### config.mk
export PLATFORM = asap7
export DESIGN_NAME = branch_control
export DESIGN_NICKNAME = d
export VERILOG_FILES = /design/src/rtl/branch_pkg.sv /design/src/rtl/branch_decoder.sv /design/src/rtl/branch_control.sv
export SDC_FILE = /design/constraint.sdc
export NUM_CORES = 1
export LEC_CHECK = 0
export BUFFER_PORTS_ARGS = -buffer_cell BUFx4_ASAP7_75t_R
export CAP_MARGIN = 20
export CELL_PAD_IN_SITES_DETAIL_PLACEMENT = 0
export CELL_PAD_IN_SITES_GLOBAL_PLACEMENT = 1
export CORE_MARGIN = 1.2
export CORE_UTILIZATION = 39
export CORNER = WC
export DETAILED_ROUTE_END_ITERATION = 6
export PLACE_DENSITY_LB_ADDON = 0.12
export SLEW_MARGIN = 5
export SYNTH_ARGS = -nofsm -noshare
export SYNTH_HDL_FRONTEND = slang
export SYNTH_SLANG_ARGS = --single-unit
export TNS_END_PERCENT = 20
### constraint.sdc
# times in ps, capacitances in fF
create_clock -name clk -period 440 [get_ports clk]
set_input_delay 44 -clock clk [delete_from_list [all_inputs] [get_ports clk]]
set_output_delay 44 -clock clk [all_outputs]
set_load 2 [all_outputs]
### src/rtl/branch_pkg.sv
// Shared opcode constants and FSM state type for the branch control slice.
package branch_pkg;
    localparam logic [1:0] OP_JMP = 2'b10;
    localparam logic [1:0] OP_JZ  = 2'b11;
    localparam logic [7:0] NOP    = 8'h00;

    typedef enum logic {
        RUN    = 1'b0,
        SQUASH = 1'b1
    } state_t;
endpackage

### src/rtl/branch_decoder.sv
// Purely combinational decode of the instruction register into branch fields.
module branch_decoder
    import branch_pkg::*;
(
    input  logic [7:0] ir,
    output logic       is_branch,
    output logic       is_cond,
    output logic [7:0] disp
);
    always_comb begin
        is_branch = (ir[7:6] == OP_JMP) || (ir[7:6] == OP_JZ);
        is_cond   = (ir[7:6] == OP_JZ);
        disp      = {{2{ir[5]}}, ir[5:0]};
    end
endmodule

### src/rtl/branch_control.sv
// Branch resolution stage: registers the fetched instruction, decides taken
// branches from registered state and squashes the wrong-path slot.
module branch_control
    import branch_pkg::*;
#(
    parameter int CNT_W = 8
) (
    input  logic             clk,
    input  logic             rst_n,
    input  logic [7:0]       instr,
    input  logic             instr_valid,
    input  logic             alu_zero,
    input  logic             alu_zero_we,
    output logic [7:0]       pc_control,
    output logic [7:0]       jump_offset,
    output logic             flush,
    output logic [CNT_W-1:0] taken_count
);
    logic [7:0]       ir_q, ir_d;
    state_t           state_q, state_d;
    logic             z_q, z_d;
    logic [CNT_W-1:0] cnt_q, cnt_d;

    logic       is_branch;
    logic       is_cond;
    logic [7:0] disp;
    logic       taken;

    branch_decoder u_dec (
        .ir        (ir_q),
        .is_branch (is_branch),
        .is_cond   (is_cond),
        .disp      (disp)
    );

    // Decision uses the flag value before any same-cycle write.
    always_comb begin
        taken       = (state_q == RUN) && is_branch && (!is_cond || z_q);
        flush       = (state_q == SQUASH);
        pc_control  = taken ? 8'hFF : 8'h00;
        // PC has already moved to branch_addr+1, and the adder adds one more.
        jump_offset = taken ? (disp - 8'd2) : 8'h00;
    end

    always_comb begin
        state_d = state_q;
        case (state_q)
            RUN:     state_d = taken ? SQUASH : RUN;
            SQUASH:  state_d = RUN;
            default: state_d = RUN;
        endcase
    end

    always_comb begin
        ir_d  = (instr_valid && !flush) ? instr : NOP;
        z_d   = alu_zero_we ? alu_zero : z_q;
        cnt_d = cnt_q;
        if (taken && (cnt_q != {CNT_W{1'b1}})) begin
            cnt_d = cnt_q + 1'b1;
        end
    end

    always_ff @(posedge clk or negedge rst_n) begin
        if (!rst_n) begin
            ir_q    <= NOP;
            state_q <= RUN;
            z_q     <= 1'b0;
            cnt_q   <= '0;
        end else begin
            ir_q    <= ir_d;
            state_q <= state_d;
            z_q     <= z_d;
            cnt_q   <= cnt_d;
        end
    end

    assign taken_count = cnt_q;
endmodule

; ---- After elaboration in Yosys (flattened, before gate mapping)
; Cells that the tools add are included.
[totals]
register_bits = 18
inputBits = 13
out_inout_bits = 25
[op_classes]
addsub = 2
n_eq_ne = 3
mux = 5
n_bitwise = 1
n_reduce_logical = 8
[ops]
columns = operator, n
row1 = 8-bit 2-to-1 mux, 3
row2 = 8-bit by 1-bit adder with 8-bit output (second input constant), 1
row3 = 8-bit != test (second input constant), 1
row4 = 6-bit by 3-bit subtractor with 7-bit output (second input constant), 1
row5 = 2-bit == test (second input constant), 2
row6 = 1-bit logical AND, 4
row7 = 1-bit zero test, 2
row8 = 1-bit logical OR, 2
row9 = 1-bit case mux with 2 select lines, 1
row10 = 1-bit 2-to-1 mux, 1
row11 = 1-bit inverter, 1

; ---- Logic depth before layout (Yosys ltp)
; Gate-level depths: netlist of run 1.
[logic_depth]
depth_word = 6
depth_mapped = 7
mapped_depth_nobuf = 5

; ---- Modules after synthesis
; Synthesis of run 1 repeated with hierarchy kept, for this count alone.
[unflattened]
hier_cells = 111
area_unflattened_um2 = 15.426
[modules_own_cells]
columns = module, instances, cells_each, area_each_um2, seq_area_each_um2
row1 = branch_control, 1, 101, 14.624, 6.823
row2 = branch_decoder, 1, 10, 0.802, 0.000

; ---- Worst setup path before layout of run 1
; No wires, ideal clock.
[synth_timing]
path_type = register to output
start = register state_q (netlist: flush)
end = output jump_offset[7]
t_arrival_ps = 312.1
required_ps = 396.0
path_slack_ps = 83.9
path_stages_with_launch = 8
cell_sequence = DFFASRHQNx1 > BUFx12f > INVx8 > AO211x2 > INVx4 > BUFx12f > OA21x2 > BUFx2
[synth_via]
elab_chain_cells = 4
[synth_rtl]
columns = item, line
row1 = from (decl), branch_control.sv:20  ; state_t state_q, state_d;
row2 = from (signal assigned), branch_control.sv:71  ; state_q <= state_d;
row3 = 1-bit inverter, branch_control.sv:38  ; taken = (state_q == RUN) && is_branch && (!is_cond || z_q);
row4 = 1-bit logical AND (2 in series), branch_control.sv:38
row5 = 8-bit 2-to-1 mux, branch_control.sv:42  ; jump_offset = taken ? (disp - 8'd2) : 8'h00;
row6 = to (decl), branch_control.sv:15  ; output logic [7:0] jump_offset,
; Every way passes these cells.

; ---- Final worst setup path of run 1
[layout_timing]
start = register ir_q[2]
end = output jump_offset[5]
[layout_via]
elab_chain_cells = 2
[layout_rtl]
columns = item, line
row1 = from (decl), branch_control.sv:19  ; logic [7:0] ir_q, ir_d;
row2 = from (signal assigned), branch_control.sv:70  ; ir_q <= ir_d;
row3 = 6-bit by 3-bit subtractor with 7-bit output, branch_control.sv:42
row4 = 8-bit 2-to-1 mux, branch_control.sv:42
; Every way passes these cells.

==> results of run 1 <==
[metal layers]
layer / vias to the layer above / wire length (um)
M7: - / 0
M6: 0 / 0
M5: 0 / 9
M4: 17 / 31
M3: 52 / 110
M2: 503 / 91
M1: 379 / -
[metrics by stage]
step	cell area (sq um)	cells	hold slack, ps	utilization
3_5_place_dp	18.46	176	59.99	0.5531
4_1_cts	19.00	182	0.4895	0.5692
3_3_place_gp	18.46	176	59.56	0.5531
2_1_floorplan	14.57	107	15.75	-
5_1_grt	19.30	186	1.725	0.5784
6_report	19.30	186	6.178	0.5784
[cells in the mapped netlist]
cell type / number
AND3x1_ASAP7_75t_R: 11
BUFx2_ASAP7_75t_R: 9
AND5x1_ASAP7_75t_R: 1
INVx4_ASAP7_75t_R: 1
INVx8_ASAP7_75t_R: 1
XNOR2x2_ASAP7_75t_R: 4
AOI21x1_ASAP7_75t_R: 6
OAI21x1_ASAP7_75t_R: 1
AO211x2_ASAP7_75t_R: 1
AND2x2_ASAP7_75t_R: 4
DFFASRHQNx1_ASAP7_75t_R: 18
AND4x2_ASAP7_75t_R: 1
OR4x2_ASAP7_75t_R: 1
OR4x1_ASAP7_75t_R: 4
AO21x1_ASAP7_75t_R: 1
OA21x2_ASAP7_75t_R: 6
BUFx12f_ASAP7_75t_R: 2
NOR2x1_ASAP7_75t_R: 6
INVx1_ASAP7_75t_R: 10
OA211x2_ASAP7_75t_R: 1
TIEHIx1_ASAP7_75t_R: 1
[what timing repair did]
| action | 4_1_cts | 5_1_grt |
|---|---|---|
| hold buffers | 1 | 1 |
| setup endpoints to repair | 1 | 7 |
| hold endpoints to repair | 18 | 18 |
| pin swaps | 0 | 0 |
| gates cloned | 0 | 1 |
| gates resized for setup | 0 | 2 |
| setup buffers | 1 | 2 |
[power by group]
| part | internal, uW | leakage [uW] | switching (uW) | total, uW |
|---|---|---|---|---|
| sequential | 38.8 | 0.0388 | 9.69 | 48.5 |
| combinational | 25.8 | 0.187 | 21.6 | 47.5 |
| clock | 11.4 | 0.00613 | 11.3 | 22.8 |
[path summary, 6_finish.rpt]
kind | endpoint | slack, ps | cells past startpoint
max reg2reg | taken_count[5] | 66 | 5
min in group asynchronous | taken_count[3] | 21 | 3
min | ir_q[6] | 6 | 2
max in group asynchronous | z_q | 388 | 3
min reg2reg | taken_count[7] | 91 | 1
max | jump_offset[5] | 14 | 5
[kinds of logic (layout without fill, tap and decap cells)]
| kind of cell | count (synthesis) | after routing | synth area share |
|---|---|---|---|
| DFF | 18 | 18 | 0.4937 |
| and+or+nand+nor | 28 | 28 | 0.1878 |
| buffers and inverters | 23 | 60 | 0.1340 |
| xor gates and xnor gates | 4 | 4 | 0.04641 |
| other | 1 | 18 | 0.003165 |
| AOI/OAI and AO/OA | 16 | 16 | 0.1350 |
[critical path, stage by stage, from the launching register on]
cell                     delay [ps]
DFFASRHQNx1_ASAP7_75t_R         102
AND3x2_ASAP7_75t_R               54
AND2x2_ASAP7_75t_R               38
XNOR2x2_ASAP7_75t_R              54
AND2x2_ASAP7_75t_R               29
BUFx4_ASAP7_75t_R                40
[cell type report]
cell class,instances,area share
well taps,42,0.06344
multi-input cells,48,0.2651
clock buffers,4,0.02039
repair inverters,1,0.003021
flip-flops and latches,18,0.3535
tie cells,18,0.04079
repair buffers,43,0.2183
inverters,12,0.03550
[sequential cells by signal (all words and copies together) (netlist names)]
signal	count
ir_q	8
taken_count	8
flush	1
z_q	1
==> impl_results.html, run 1 <==
<table>
<tr><th>Metric</th><th>Value</th></tr>
<tr><th colspan="2">Detailed routing</th></tr>
<tr><td>Antenna Nets Post-Route</td><td>0</td></tr>
<tr><td>Wirelength, routed</td><td>243 um</td></tr>
<tr><td>Number of vias in the routed layout</td><td>951</td></tr>
<tr><td>Remaining routing DRC violations</td><td>0</td></tr>
<tr><td>DR pass1 iterations</td><td>2</td></tr>
<tr><td>Starting DRC count in detailed routing</td><td>14</td></tr>
<tr><td>Routed length per placed instance</td><td>1.306 um</td></tr>
<tr><td>Average via count per standard cell</td><td>5.113</td></tr>
<tr><th colspan="2">Timing</th></tr>
<tr><td>Worst setup slack after layout</td><td>13.69 ps</td></tr>
<tr><td>Max-slew headroom at the worst pin</td><td>0.7091</td></tr>
<tr><td>Peak clock frequency supported by timing</td><td>2.346 GHz</td></tr>
<tr><td>Max-slew violations</td><td>0</td></tr>
<tr><td>Final Critical Period</td><td>426.3 ps</td></tr>
<tr><td>Pin slew with the least headroom to its limit</td><td>93.08 ps</td></tr>
<tr><td>Final hold violation count</td><td>0</td></tr>
<tr><td>Setup Viol. Count Final</td><td>0</td></tr>
<tr><td>Setup clock skew after layout</td><td>4.331 ps</td></tr>
<tr><td>Total Neg Setup Slack</td><td>0 ps</td></tr>
<tr><td>Final worst path period share</td><td>0.9689</td></tr>
<tr><th colspan="2">Pwr</th></tr>
<tr><td>Post-layout total power</td><td>118.8 uW</td></tr>
<tr><td>Leakage</td><td>0.2317 uW</td></tr>
<tr><td>Total power per unit cell area</td><td>6156 mW/mm^2</td></tr>
<tr><td>Worst IR drop on VDD</td><td>4927 uV</td></tr>
<tr><th colspan="2">Setup path</th></tr>
<tr><td>Category of the worst setup path capture point</td><td>output port</td></tr>
<tr><td>CP max FO</td><td>3</td></tr>
<tr><td>Kind of launch point of the worst setup path</td><td>register</td></tr>
<tr><td>Startpoint of the worst setup timing path</td><td>ir_q[2]</td></tr>
<tr><td>Type of the setup path with the least slack</td><td>register to output port</td></tr>
<tr><td>Origin of the critical flop-to-flop path</td><td>flush</td></tr>
<tr><td>Critical path data arrival time</td><td>382 ps</td></tr>
<tr><td>Required time of the worst setup path</td><td>396 ps</td></tr>
<tr><th colspan="2">Floorplan</th></tr>
<tr><td>I/O pin count</td><td>38</td></tr>
<tr><td>Floorplan die width</td><td>8.353 um</td></tr>
<tr><td>Row count</td><td>21</td></tr>
<tr><td>Die area</td><td>69.77 sq um</td></tr>
<tr><td>Die span in y</td><td>8.353 um</td></tr>
<tr><td>Initial Util</td><td>0.4142</td></tr>
<tr><td>Core Area</td><td>33.37 sq um</td></tr>
<tr><th colspan="2">Min path</th></tr>
<tr><td>Start point of the worst hold path</td><td>instr[6]</td></tr>
<tr><td>Hold crit path type</td><td>input port to register</td></tr>
<tr><th colspan="2">Placed design</th></tr>
<tr><td>Final weighted congestion of routability-driven global placement</td><td>0.4771</td></tr>
<tr><td>Estimated wirelength of the detail-placed design</td><td>195.1 um</td></tr>
<tr><td>Worst slack, placed</td><td>72.08 ps</td></tr>
<tr><td>PortBufs</td><td>37</td></tr>
<tr><th colspan="2">Synthesis</th></tr>
<tr><td>Leading area contributor after synthesis</td><td>DFFASRHQNx1_ASAP7_75t_R</td></tr>
<tr><td>Number of instances in the synthesized netlist</td><td>90</td></tr>
<tr><td>Sequential fraction of the synthesis area</td><td>0.4937</td></tr>
<tr><td>Top cell type's share of synthesized area</td><td>0.4937</td></tr>
<tr><td>Number of register bits inferred by synthesis</td><td>18</td></tr>
<tr><td>Synthesis warning total</td><td>1</td></tr>
<tr><td>Distinct cell type count of the synthesized netlist</td><td>21</td></tr>
<tr><td>Synthesized area per cell</td><td>0.1536 sq um</td></tr>
<tr><td>Synth area leaders</td><td>DFFASRHQNx1_ASAP7_75t_R (49%), AND3x1_ASAP7_75t_R (7.0%), AOI21x1_ASAP7_75t_R (5.1%), BUFx2_ASAP7_75t_R (4.7%), XNOR2x2_ASAP7_75t_R (4.6%)</td></tr>
<tr><td>Area of the mapped netlist</td><td>13.82 sq um</td></tr>
<tr><th colspan="2">Global route</th></tr>
<tr><td>M4 Track Usage GR</td><td>0.02220</td></tr>
<tr><td>Largest net degree at the start of global routing</td><td>22</td></tr>
<tr><td>GR M2 Demand/Resource</td><td>0.09537</td></tr>
<tr><td>Remaining global-route overflow</td><td>0</td></tr>
<tr><td>Total global-route track usage</td><td>0.04356</td></tr>
<tr><td>Number of global-route vias before repair</td><td>919</td></tr>
<tr><td>Most Used Layer, Global Route</td><td>M2</td></tr>
<tr><td>Global routing M3 resource utilization</td><td>0.08033</td></tr>
<tr><td>Wire length of the first global-routing pass</td><td>387 um</td></tr>
<tr><th colspan="2">Clock network</th></tr>
<tr><td>Clock tree from TritonCTS</td><td>built</td></tr>
<tr><td>CTS root buf</td><td>BUFx2_ASAP7_75t_R</td></tr>
<tr><td>Maximum level of the CTS H-tree</td><td>1</td></tr>
<tr><td>Worst skew pair latency</td><td>65 ps</td></tr>
<tr><td>Clock net sink count</td><td>18</td></tr>
<tr><td>Maximum clock path buffer count</td><td>2</td></tr>
<tr><td>Inserted Clock Buffers</td><td>3</td></tr>
<tr><td>Clock transition time at the flip-flop clock pins of the worst setup and hold paths</td><td>46 ps</td></tr>
<tr><th colspan="2">Cells and area</th></tr>
<tr><td>Final nets</td><td>158</td></tr>
<tr><td>Leading cell types in the layout, fill and taps excluded</td><td>BUFx4_ASAP7_75t_R (37), DFFASRHQNx1_ASAP7_75t_R (18), TIEHIx1_ASAP7_75t_R (18)</td></tr>
<tr><td># diodes</td><td>0</td></tr>
<tr><td>Area grow syn2layout</td><td>39.66%</td></tr>
<tr><td>Area of the multi-input gates</td><td>5.118 sq um</td></tr>
<tr><td>Most common cell after layout, fill and taps aside</td><td>BUFx4_ASAP7_75t_R</td></tr>
<tr><td>Share of cells above drive strength 1</td><td>0.4792</td></tr>
<tr><td>Combined flip-flop and latch cell area</td><td>6.823 sq um</td></tr>
<tr><td>Count of filler cells inserted in the layout</td><td>204</td></tr>
<tr><th colspan="2">Status</th></tr>
<tr><td>Result of the run</td><td>completed</td></tr>
<tr><th colspan="2">Job</th></tr>
<tr><td>Max cap viols</td><td>0</td></tr>
</table>
Note: power is estimated with default switching activity, not from simulation.
==> run 2, diff against run 1 <==
--- a/config.mk
+++ b/config.mk
@@ -5,14 +5,14 @@
 export SDC_FILE = /design/constraint.sdc
 export NUM_CORES = 1
 export LEC_CHECK = 0
-export BUFFER_PORTS_ARGS = -buffer_cell BUFx4_ASAP7_75t_R
 export CAP_MARGIN = 20
 export CELL_PAD_IN_SITES_DETAIL_PLACEMENT = 0
 export CELL_PAD_IN_SITES_GLOBAL_PLACEMENT = 1
 export CORE_MARGIN = 1.2
-export CORE_UTILIZATION = 39
+export CORE_UTILIZATION = 42
 export CORNER = WC
 export DETAILED_ROUTE_END_ITERATION = 6
+export DONT_BUFFER_PORTS = 1
 export PLACE_DENSITY_LB_ADDON = 0.12
 export SLEW_MARGIN = 5
 export SYNTH_ARGS = -nofsm -noshare
==> impl_results.html, run 2 (synthesis gave the netlist of run 1 again) <==
<table>
<tr><th>Metric</th><th>Value</th></tr>
<tr><th colspan="2">Global route</th></tr>
<tr><td>Remaining global-route overflow</td><td>0 (unchanged)</td></tr>
<tr><td>Total global-route track usage</td><td>0.04721 (+0.003642)</td></tr>
<tr><td>Number of global-route vias before repair</td><td>907 (-1.3%)</td></tr>
<tr><td>Wire length of the first global-routing pass</td><td>407 um (+5.2%)</td></tr>
<tr><td>Largest net degree at the start of global routing</td><td>19 (-14%)</td></tr>
<tr><th colspan="2">Floorplan</th></tr>
<tr><td>Die span in y</td><td>8.136 um (-2.6%)</td></tr>
<tr><td>Initial Util</td><td>0.4514 (+0.03728)</td></tr>
<tr><td>Row count</td><td>20 (-4.8%)</td></tr>
<tr><td>Core Area</td><td>30.62 sq um (-8.3%)</td></tr>
<tr><td>I/O pin count</td><td>38 (unchanged)</td></tr>
<tr><td>Die area</td><td>66.19 sq um (-5.1%)</td></tr>
<tr><td>Floorplan die width</td><td>8.136 um (-2.6%)</td></tr>
<tr><th colspan="2">Placed design</th></tr>
<tr><td>Final weighted congestion of routability-driven global placement</td><td>0.4910 (+2.9%)</td></tr>
<tr><td>PortBufs</td><td>0 (-100%)</td></tr>
<tr><td>Placement-stage cell area</td><td>14.77 sq um (-20%)</td></tr>
<tr><td>Worst slack, placed</td><td>84.54 ps (+12.46 ps)</td></tr>
<tr><td>Placed cell count</td><td>139 (-21%)</td></tr>
<tr><td>Estimated wirelength of the detail-placed design</td><td>173.4 um (-11%)</td></tr>
<tr><th colspan="2">Timing</th></tr>
<tr><td>Max-slew headroom at the worst pin</td><td>0.6435 (-0.06564)</td></tr>
<tr><td>Worst setup slack after layout</td><td>23.37 ps (+9.673 ps)</td></tr>
<tr><td>Setup clock skew after layout</td><td>5.309 ps (+0.9773 ps)</td></tr>
<tr><td>Final hold violation count</td><td>0 (unchanged)</td></tr>
<tr><td>Max-slew violations</td><td>0 (unchanged)</td></tr>
<tr><td>RSZ-0062 raised after global routing</td><td>false</td></tr>
<tr><td>Pin slew with the least headroom to its limit</td><td>114.1 ps (+21.00 ps)</td></tr>
<tr><td>Setup Viol. Count Final</td><td>0 (unchanged)</td></tr>
<tr><td>Final Critical Period</td><td>416.6 ps (-9.673 ps)</td></tr>
<tr><td>Peak clock frequency supported by timing</td><td>2.400 GHz (+2.3%)</td></tr>
<tr><td>Final worst path period share</td><td>0.9469 (-0.02198)</td></tr>
<tr><td>Total Neg Setup Slack</td><td>0 ps (unchanged)</td></tr>
<tr><th colspan="2">Detailed routing</th></tr>
<tr><td>Number of vias in the routed layout</td><td>909 (-4.4%)</td></tr>
<tr><td>Average via count per standard cell</td><td>5.509 (+7.7%)</td></tr>
<tr><td>Wirelength, routed</td><td>238 um (-2.1%)</td></tr>
<tr><td>DR pass1 iterations</td><td>2 (unchanged)</td></tr>
<tr><td>Antenna Nets Post-Route</td><td>0 (unchanged)</td></tr>
<tr><td>Routed length per placed instance</td><td>1.442 um (+10%)</td></tr>
<tr><td>M2 wire length</td><td>83 um (-8.8%)</td></tr>
<tr><td>M3 WL post-DR</td><td>120 um (+9.1%)</td></tr>
<tr><td>M4 routed wirelength</td><td>21 um (-32%)</td></tr>
<tr><td>Remaining routing DRC violations</td><td>0 (unchanged)</td></tr>
<tr><td>Starting DRC count in detailed routing</td><td>5 (-9)</td></tr>
<tr><th colspan="2">Clock network</th></tr>
<tr><td>CTS root buf</td><td>BUFx2_ASAP7_75t_R</td></tr>
<tr><td>Worst skew pair latency</td><td>66 ps (about the same)</td></tr>
<tr><td>Total setup buffers inserted after CTS</td><td>0 (-1)</td></tr>
<tr><td>Clock net sink count</td><td>18 (unchanged)</td></tr>
<tr><td>Maximum level of the CTS H-tree</td><td>1 (unchanged)</td></tr>
<tr><td>Maximum clock path buffer count</td><td>2 (unchanged)</td></tr>
<tr><td>Clock transition time at the flip-flop clock pins of the worst setup and hold paths</td><td>48 ps (about the same)</td></tr>
<tr><td>Inserted Clock Buffers</td><td>3 (unchanged)</td></tr>
<tr><td>Clock tree from TritonCTS</td><td>built</td></tr>
<tr><th colspan="2">Setup path</th></tr>
<tr><td>R2r worst-path depth</td><td>5 (unchanged)</td></tr>
<tr><td>Category of the worst setup path capture point</td><td>output port</td></tr>
<tr><td>CP max FO</td><td>14 (+11)</td></tr>
<tr><td>Ordered cell list for the critical path</td><td>INVx8 -&gt; AO211x2 -&gt; INVx4 -&gt; BUFx3</td></tr>
<tr><td>Required time of the worst setup path</td><td>396 ps (about the same)</td></tr>
<tr><td>Max stage delay cell, worst path</td><td>DFFASRHQNx1_ASAP7_75t_R</td></tr>
<tr><td>Capture instance of the worst register-to-register path</td><td>taken_count[5]</td></tr>
<tr><td>Number of buffers and inverters on the critical path</td><td>3 (+2)</td></tr>
<tr><td>Critical path data arrival time</td><td>373 ps (-10 ps)</td></tr>
<tr><td>Crit-path max cell delay</td><td>133 ps (+32 ps)</td></tr>
<tr><td>Type of the setup path with the least slack</td><td>register to output port</td></tr>
<tr><td>Register-to-register path setup slack</td><td>79 ps (+13 ps)</td></tr>
<tr><td>Kind of launch point of the worst setup path</td><td>register</td></tr>
<tr><td>Origin of the critical flop-to-flop path</td><td>flush</td></tr>
<tr><td>Cell class contributing the biggest share of worst-path delay</td><td>flip-flops</td></tr>
<tr><th colspan="2">Cells and area</th></tr>
<tr><td>Number of non-filler instances in the completed layout</td><td>165 (-11%)</td></tr>
<tr><td>Area grow syn2layout</td><td>21.41%</td></tr>
<tr><td>Leading cell types in the layout, fill and taps excluded</td><td>BUFx2_ASAP7_75t_R (27), DFFASRHQNx1_ASAP7_75t_R (18), TIEHIx1_ASAP7_75t_R (18)</td></tr>
<tr><td>Most common cell after layout, fill and taps aside</td><td>BUFx2_ASAP7_75t_R</td></tr>
<tr><td># diodes</td><td>0 (unchanged)</td></tr>
<tr><td>Share of cells above drive strength 1</td><td>0.3920 (-0.08717)</td></tr>
<tr><td>Final nets</td><td>139 (-12%)</td></tr>
<tr><td>Final Cell Area</td><td>16.78 sq um (-13%)</td></tr>
<tr><td>Count of filler cells inserted in the layout</td><td>192 (-5.9%)</td></tr>
<tr><th colspan="2">Pwr</th></tr>
<tr><td>Worst IR drop on VDD</td><td>4221 uV (-14%)</td></tr>
<tr><td>Total power per unit cell area</td><td>6372 mW/mm^2 (+3.5%)</td></tr>
<tr><td>Leakage</td><td>0.1557 uW (-33%)</td></tr>
<tr><th colspan="2">Job</th></tr>
<tr><td>Max cap viols</td><td>0 (unchanged)</td></tr>
<tr><th colspan="2">Min path</th></tr>
<tr><td>Hold crit path type</td><td>input port to asynchronous set/reset pin</td></tr>
<tr><th colspan="2">Status</th></tr>
<tr><td>Result of the run</td><td>completed</td></tr>
</table>
==> run 2: cell count changes in the layout (fill, tap and decap cells not counted) <==
cell / before / now
AND3x1_ASAP7_75t_R: 10 / 11
INVx2_ASAP7_75t_R: 1 / 0
BUFx3_ASAP7_75t_R: 0 / 1
AND3x2_ASAP7_75t_R: 1 / 0
BUFx4_ASAP7_75t_R: 37 / 0
INVx5_ASAP7_75t_R: 1 / 0
INVx4_ASAP7_75t_R: 0 / 1
BUFx2_ASAP7_75t_R: 9 / 27
==> run 2: repair_timing <==
| action | CTS | global route |
|---|---|---|
| endpoints found under the hold margin | 27 | 0 |
| endpoints found under the setup margin | 0 | 8 |
| resized for setup | 0 | 1 |
| hold buffers | 22 | 0 |
==> run 2: how the worst max path moves through the flow <==
stage | slack, ps | cells after the start | to | from
floorplan | 84 | 7 | jump_offset[7] | flush
global placement | 90 | 5 | taken_count[5] | flush
detailed placement | 85 | 5 | taken_count[5] | flush
CTS | 3 | 4 | pc_control[3] | flush
global route | 6 | 4 | pc_control[3] | flush
finish | 23 | 4 | pc_control[3] | flush
==> run 2: report_power, final <==
| group | switching [uW] | internal, uW |
|---|---|---|
| Clock | 11.5 | 11.4 |
| Combinational | 21.2 | 15.3 |
| Sequential | 8.57 | 38.8 |
==> run 2: layer usage <==
metal	track usage	vias up	share of wire
M7	0	-	0
M6	0	0	0
M5	0.02249	0	0.050
M4	0.02135	21	0.088
M3	0.09781	62	0.50
M2	0.08944	485	0.35
M1	-	341	-
==> run 2: final cells by class <==
class                   instances  area, sq um  area share
clock buffers                   4       0.3937     0.02346
repair buffers                 25        1.837      0.1095
flip-flops and latches         18        6.823      0.4066
inverters                      12       0.6707     0.03997
tie cells                      18       0.7873     0.04692
well taps                      40        1.166     0.06950
multi-input cells              48        5.103      0.3041
==> run 2: through the flow <==
| step | utilization | hold slack, ps | total power [uW] |
|---|---|---|---|
| after detailed placement | 0.4824 | 16.21 | 81.69 |
| after global placement | 0.4824 | 16.22 | 81.50 |
| after CTS | 0.5476 | 4.228 | 107.8 |
| after global routing | 0.5481 | 4.409 | 112.5 |
| final | 0.5481 | 4.857 | 106.9 |
| after floorplan | - | 15.75 | 78.93 |
==> run 3, diff against run 2 <==
--- a/config.mk
+++ b/config.mk
@@ -13,6 +13,7 @@
 export CORNER = WC
 export DETAILED_ROUTE_END_ITERATION = 6
 export DONT_BUFFER_PORTS = 1
+export GPL_TIMING_DRIVEN = 0
 export PLACE_DENSITY_LB_ADDON = 0.12
 export SLEW_MARGIN = 5
 export SYNTH_ARGS = -nofsm -noshare
==> impl_results.html, run 3 (synthesis gave the netlist of run 1 again) <==
<table>
<tr><th>Metric</th><th>Value</th></tr>
<tr><th colspan="2">Setup path</th></tr>
<tr><td>Capture instance of the worst register-to-register path</td><td>taken_count[5]</td></tr>
<tr><td>Kind of launch point of the worst setup path</td><td>register</td></tr>
<tr><td>Category of the worst setup path capture point</td><td>output port</td></tr>
<tr><td>Register-to-register path setup slack</td><td>62 ps (-17 ps)</td></tr>
<tr><td>Required time of the worst setup path</td><td>396 ps (about the same)</td></tr>
<tr><td>CP max FO</td><td>20 (+6)</td></tr>
<tr><td>R2r worst-path depth</td><td>7 (+2)</td></tr>
<tr><td>Critical path data arrival time</td><td>372 ps (about the same)</td></tr>
<tr><td>Origin of the critical flop-to-flop path</td><td>flush</td></tr>
<tr><td>Startpoint of the worst setup timing path</td><td>flush</td></tr>
<tr><td>Type of the setup path with the least slack</td><td>register to output port</td></tr>
<tr><th colspan="2">Placed design</th></tr>
<tr><td>PortBufs</td><td>0 (unchanged)</td></tr>
<tr><td>Worst slack, placed</td><td>66.07 ps (-18.47 ps)</td></tr>
<tr><td>Final weighted congestion of routability-driven global placement</td><td>0.4829 (-1.6%)</td></tr>
<tr><td>Estimated wirelength of the detail-placed design</td><td>184.6 um (+6.5%)</td></tr>
<tr><td>Placed cell count</td><td>147 (+5.8%)</td></tr>
<tr><td>Placement-stage cell area</td><td>15.73 sq um (+6.5%)</td></tr>
<tr><th colspan="2">Timing</th></tr>
<tr><td>Final Critical Period</td><td>415.7 ps (-0.9552 ps)</td></tr>
<tr><td>Peak clock frequency supported by timing</td><td>2.406 GHz (+0.23%)</td></tr>
<tr><td>Setup clock skew after layout</td><td>5.490 ps (+0.1810 ps)</td></tr>
<tr><td>Final worst path period share</td><td>0.9447 (-0.002171)</td></tr>
<tr><td>RSZ-0062 raised after global routing</td><td>false</td></tr>
<tr><td>Setup Viol. Count Final</td><td>0 (unchanged)</td></tr>
<tr><td>Worst setup slack after layout</td><td>24.32 ps (+0.9552 ps)</td></tr>
<tr><td>Final hold violation count</td><td>0 (unchanged)</td></tr>
<tr><td>Hold Slack</td><td>6.001 ps (+1.143 ps)</td></tr>
<tr><td>Max-slew headroom at the worst pin</td><td>0.6174 (-0.02606)</td></tr>
<tr><td>Max-slew violations</td><td>0 (unchanged)</td></tr>
<tr><td>Pin slew with the least headroom to its limit</td><td>122.4 ps (+8.338 ps)</td></tr>
<tr><td>Total Neg Setup Slack</td><td>0 ps (unchanged)</td></tr>
<tr><th colspan="2">Cells and area</th></tr>
<tr><td>Count of filler cells inserted in the layout</td><td>158 (-18%)</td></tr>
<tr><td>Most common cell after layout, fill and taps aside</td><td>BUFx2_ASAP7_75t_R</td></tr>
<tr><td>Area grow syn2layout</td><td>28.27%</td></tr>
<tr><td>Leading cell types in the layout, fill and taps excluded</td><td>BUFx2_ASAP7_75t_R (36), DFFASRHQNx1_ASAP7_75t_R (18), TIEHIx1_ASAP7_75t_R (18)</td></tr>
<tr><td>Share of cells above drive strength 1</td><td>0.4370 (+0.04504)</td></tr>
<tr><td># diodes</td><td>0 (unchanged)</td></tr>
<tr><td>Number of non-filler instances in the completed layout</td><td>175 (+6.1%)</td></tr>
<tr><td>Final nets</td><td>149 (+7.2%)</td></tr>
<tr><td>Final Cell Area</td><td>17.73 sq um (+5.6%)</td></tr>
<tr><th colspan="2">Clock network</th></tr>
<tr><td>Clock transition time at the flip-flop clock pins of the worst setup and hold paths</td><td>48 ps (about the same)</td></tr>
<tr><td>Maximum level of the CTS H-tree</td><td>1 (unchanged)</td></tr>
<tr><td>Clock net sink count</td><td>18 (unchanged)</td></tr>
<tr><td>Worst skew pair latency</td><td>66 ps (about the same)</td></tr>
<tr><td>Maximum clock path buffer count</td><td>2 (unchanged)</td></tr>
<tr><td>Inserted Clock Buffers</td><td>3 (unchanged)</td></tr>
<tr><td>CTS root buf</td><td>BUFx2_ASAP7_75t_R</td></tr>
<tr><td>Clock tree from TritonCTS</td><td>built</td></tr>
<tr><th colspan="2">Floorplan</th></tr>
<tr><td>Core Area</td><td>30.62 sq um (unchanged)</td></tr>
<tr><td>I/O pin count</td><td>38 (unchanged)</td></tr>
<tr><td>Die span in y</td><td>8.136 um (unchanged)</td></tr>
<tr><td>Initial Util</td><td>0.4514 (unchanged)</td></tr>
<tr><td>Floorplan die width</td><td>8.136 um (unchanged)</td></tr>
<tr><td>Row count</td><td>20 (unchanged)</td></tr>
<tr><td>Die area</td><td>66.19 sq um (unchanged)</td></tr>
<tr><th colspan="2">Detailed routing</th></tr>
<tr><td>Starting DRC count in detailed routing</td><td>17 (+12)</td></tr>
<tr><td>Routed length per placed instance</td><td>1.411 um (-2.1%)</td></tr>
<tr><td>Remaining routing DRC violations</td><td>0 (unchanged)</td></tr>
<tr><td>Number of vias in the routed layout</td><td>942 (+3.6%)</td></tr>
<tr><td>Wirelength, routed</td><td>247 um (+3.8%)</td></tr>
<tr><td>Antenna Nets Post-Route</td><td>0 (unchanged)</td></tr>
<tr><td>DR pass1 iterations</td><td>2 (unchanged)</td></tr>
<tr><td>Average via count per standard cell</td><td>5.383 (-2.3%)</td></tr>
<tr><th colspan="2">Global route</th></tr>
<tr><td>Largest net degree at the start of global routing</td><td>19 (unchanged)</td></tr>
<tr><td>Number of global-route vias before repair</td><td>907 (unchanged)</td></tr>
<tr><td>Total global-route track usage</td><td>0.04742 (+0.0002085)</td></tr>
<tr><td>Remaining global-route overflow</td><td>0 (unchanged)</td></tr>
<tr><td>Wire length of the first global-routing pass</td><td>402 um (-1.2%)</td></tr>
<tr><th colspan="2">Pwr</th></tr>
<tr><td>Total power per unit cell area</td><td>6091 mW/mm^2 (-4.4%)</td></tr>
<tr><td>Leakage</td><td>0.1793 uW (+15%)</td></tr>
<tr><td>Worst IR drop on VDD</td><td>3601 uV (-15%)</td></tr>
<tr><th colspan="2">Job</th></tr>
<tr><td>Max cap viols</td><td>0 (unchanged)</td></tr>
<tr><th colspan="2">Status</th></tr>
<tr><td>Result of the run</td><td>completed</td></tr>
<tr><th colspan="2">Min path</th></tr>
<tr><td>Hold crit path type</td><td>input port to asynchronous set/reset pin</td></tr>
</table>
-- run 3: cell count changes in the layout (fill, tap and decap cells not counted), sizes merged --
cell | previous run | this run
BUF | 29 | 39
-- run 3: cell type report --
class,count,area [sq um],share of cell area
well taps,40,1.166,0.06579
repair buffers,25,1.823,0.1028
flip-flops and latches,18,6.823,0.3849
inverters,12,0.6707,0.03783
tie cells,18,0.7873,0.04441
clock buffers,4,0.3937,0.02220
plain buffers,10,0.9623,0.05428
multi-input cells,48,5.103,0.2878
-- run 3: metal layers --
| metal | wire, um | part of all wire | up-vias | GRT usage |
|---|---|---|---|---|
| M7 | 0 | 0 | - | 0 |
| M6 | 0 | 0 | 0 | 0 |
| M5 | 15 | 0.061 | 0 | 0.02561 |
| M4 | 33 | 0.13 | 18 | 0.02257 |
| M3 | 115 | 0.47 | 65 | 0.08524 |
| M2 | 82 | 0.33 | 498 | 0.1016 |
| M1 | - | - | 361 | - |
-- run 3: through the flow --
step	utilization	total power, uW
2_1_floorplan	-	78.93
3_3_place_gp	0.5138	82.25
3_5_place_dp	0.5138	82.85
4_1_cts	0.5829	109.1
5_1_grt	0.5790	113.0
6_report	0.5790	108.0
-- run 3: repair_timing --
action / 4_1_cts / 5_1_grt
resized for setup: 1 / 2
hold buffers: 22 / 0
setup buffers: 2 / 1
hold endpoints to repair: 27 / 0
pin swaps: 0 / 0
endpoints found under the setup margin: 1 / 1
-- run 3: worst max-delay path: stages (launching register included) --
cell and delay (ps):
DFFASRHQNx1_ASAP7_75t_R 101, BUFx12_ASAP7_75t_R 48, INVx8_ASAP7_75t_R 12, AO211x2_ASAP7_75t_R 39, INVx4_ASAP7_75t_R 29, OA21x2_ASAP7_75t_R 43
BUFx6f_ASAP7_75t_R 31
-- run 3: power breakdown --
part	switching [uW]	internal [uW]	total [uW]
clock	11.5	11.4	22.9
sequential	9.55	38.8	48.4
combinational	20.5	16.1	36.7
total	41.5	66.3	108
-- run 3: worst max-delay path by stage --
stage,end,slack (ps)
after detailed placement,jump_offset[7],66
after floorplan,jump_offset[7],84
final,jump_offset[7],24
after CTS,jump_offset[7],5
after global routing,jump_offset[7],3
after global placement,jump_offset[7],68
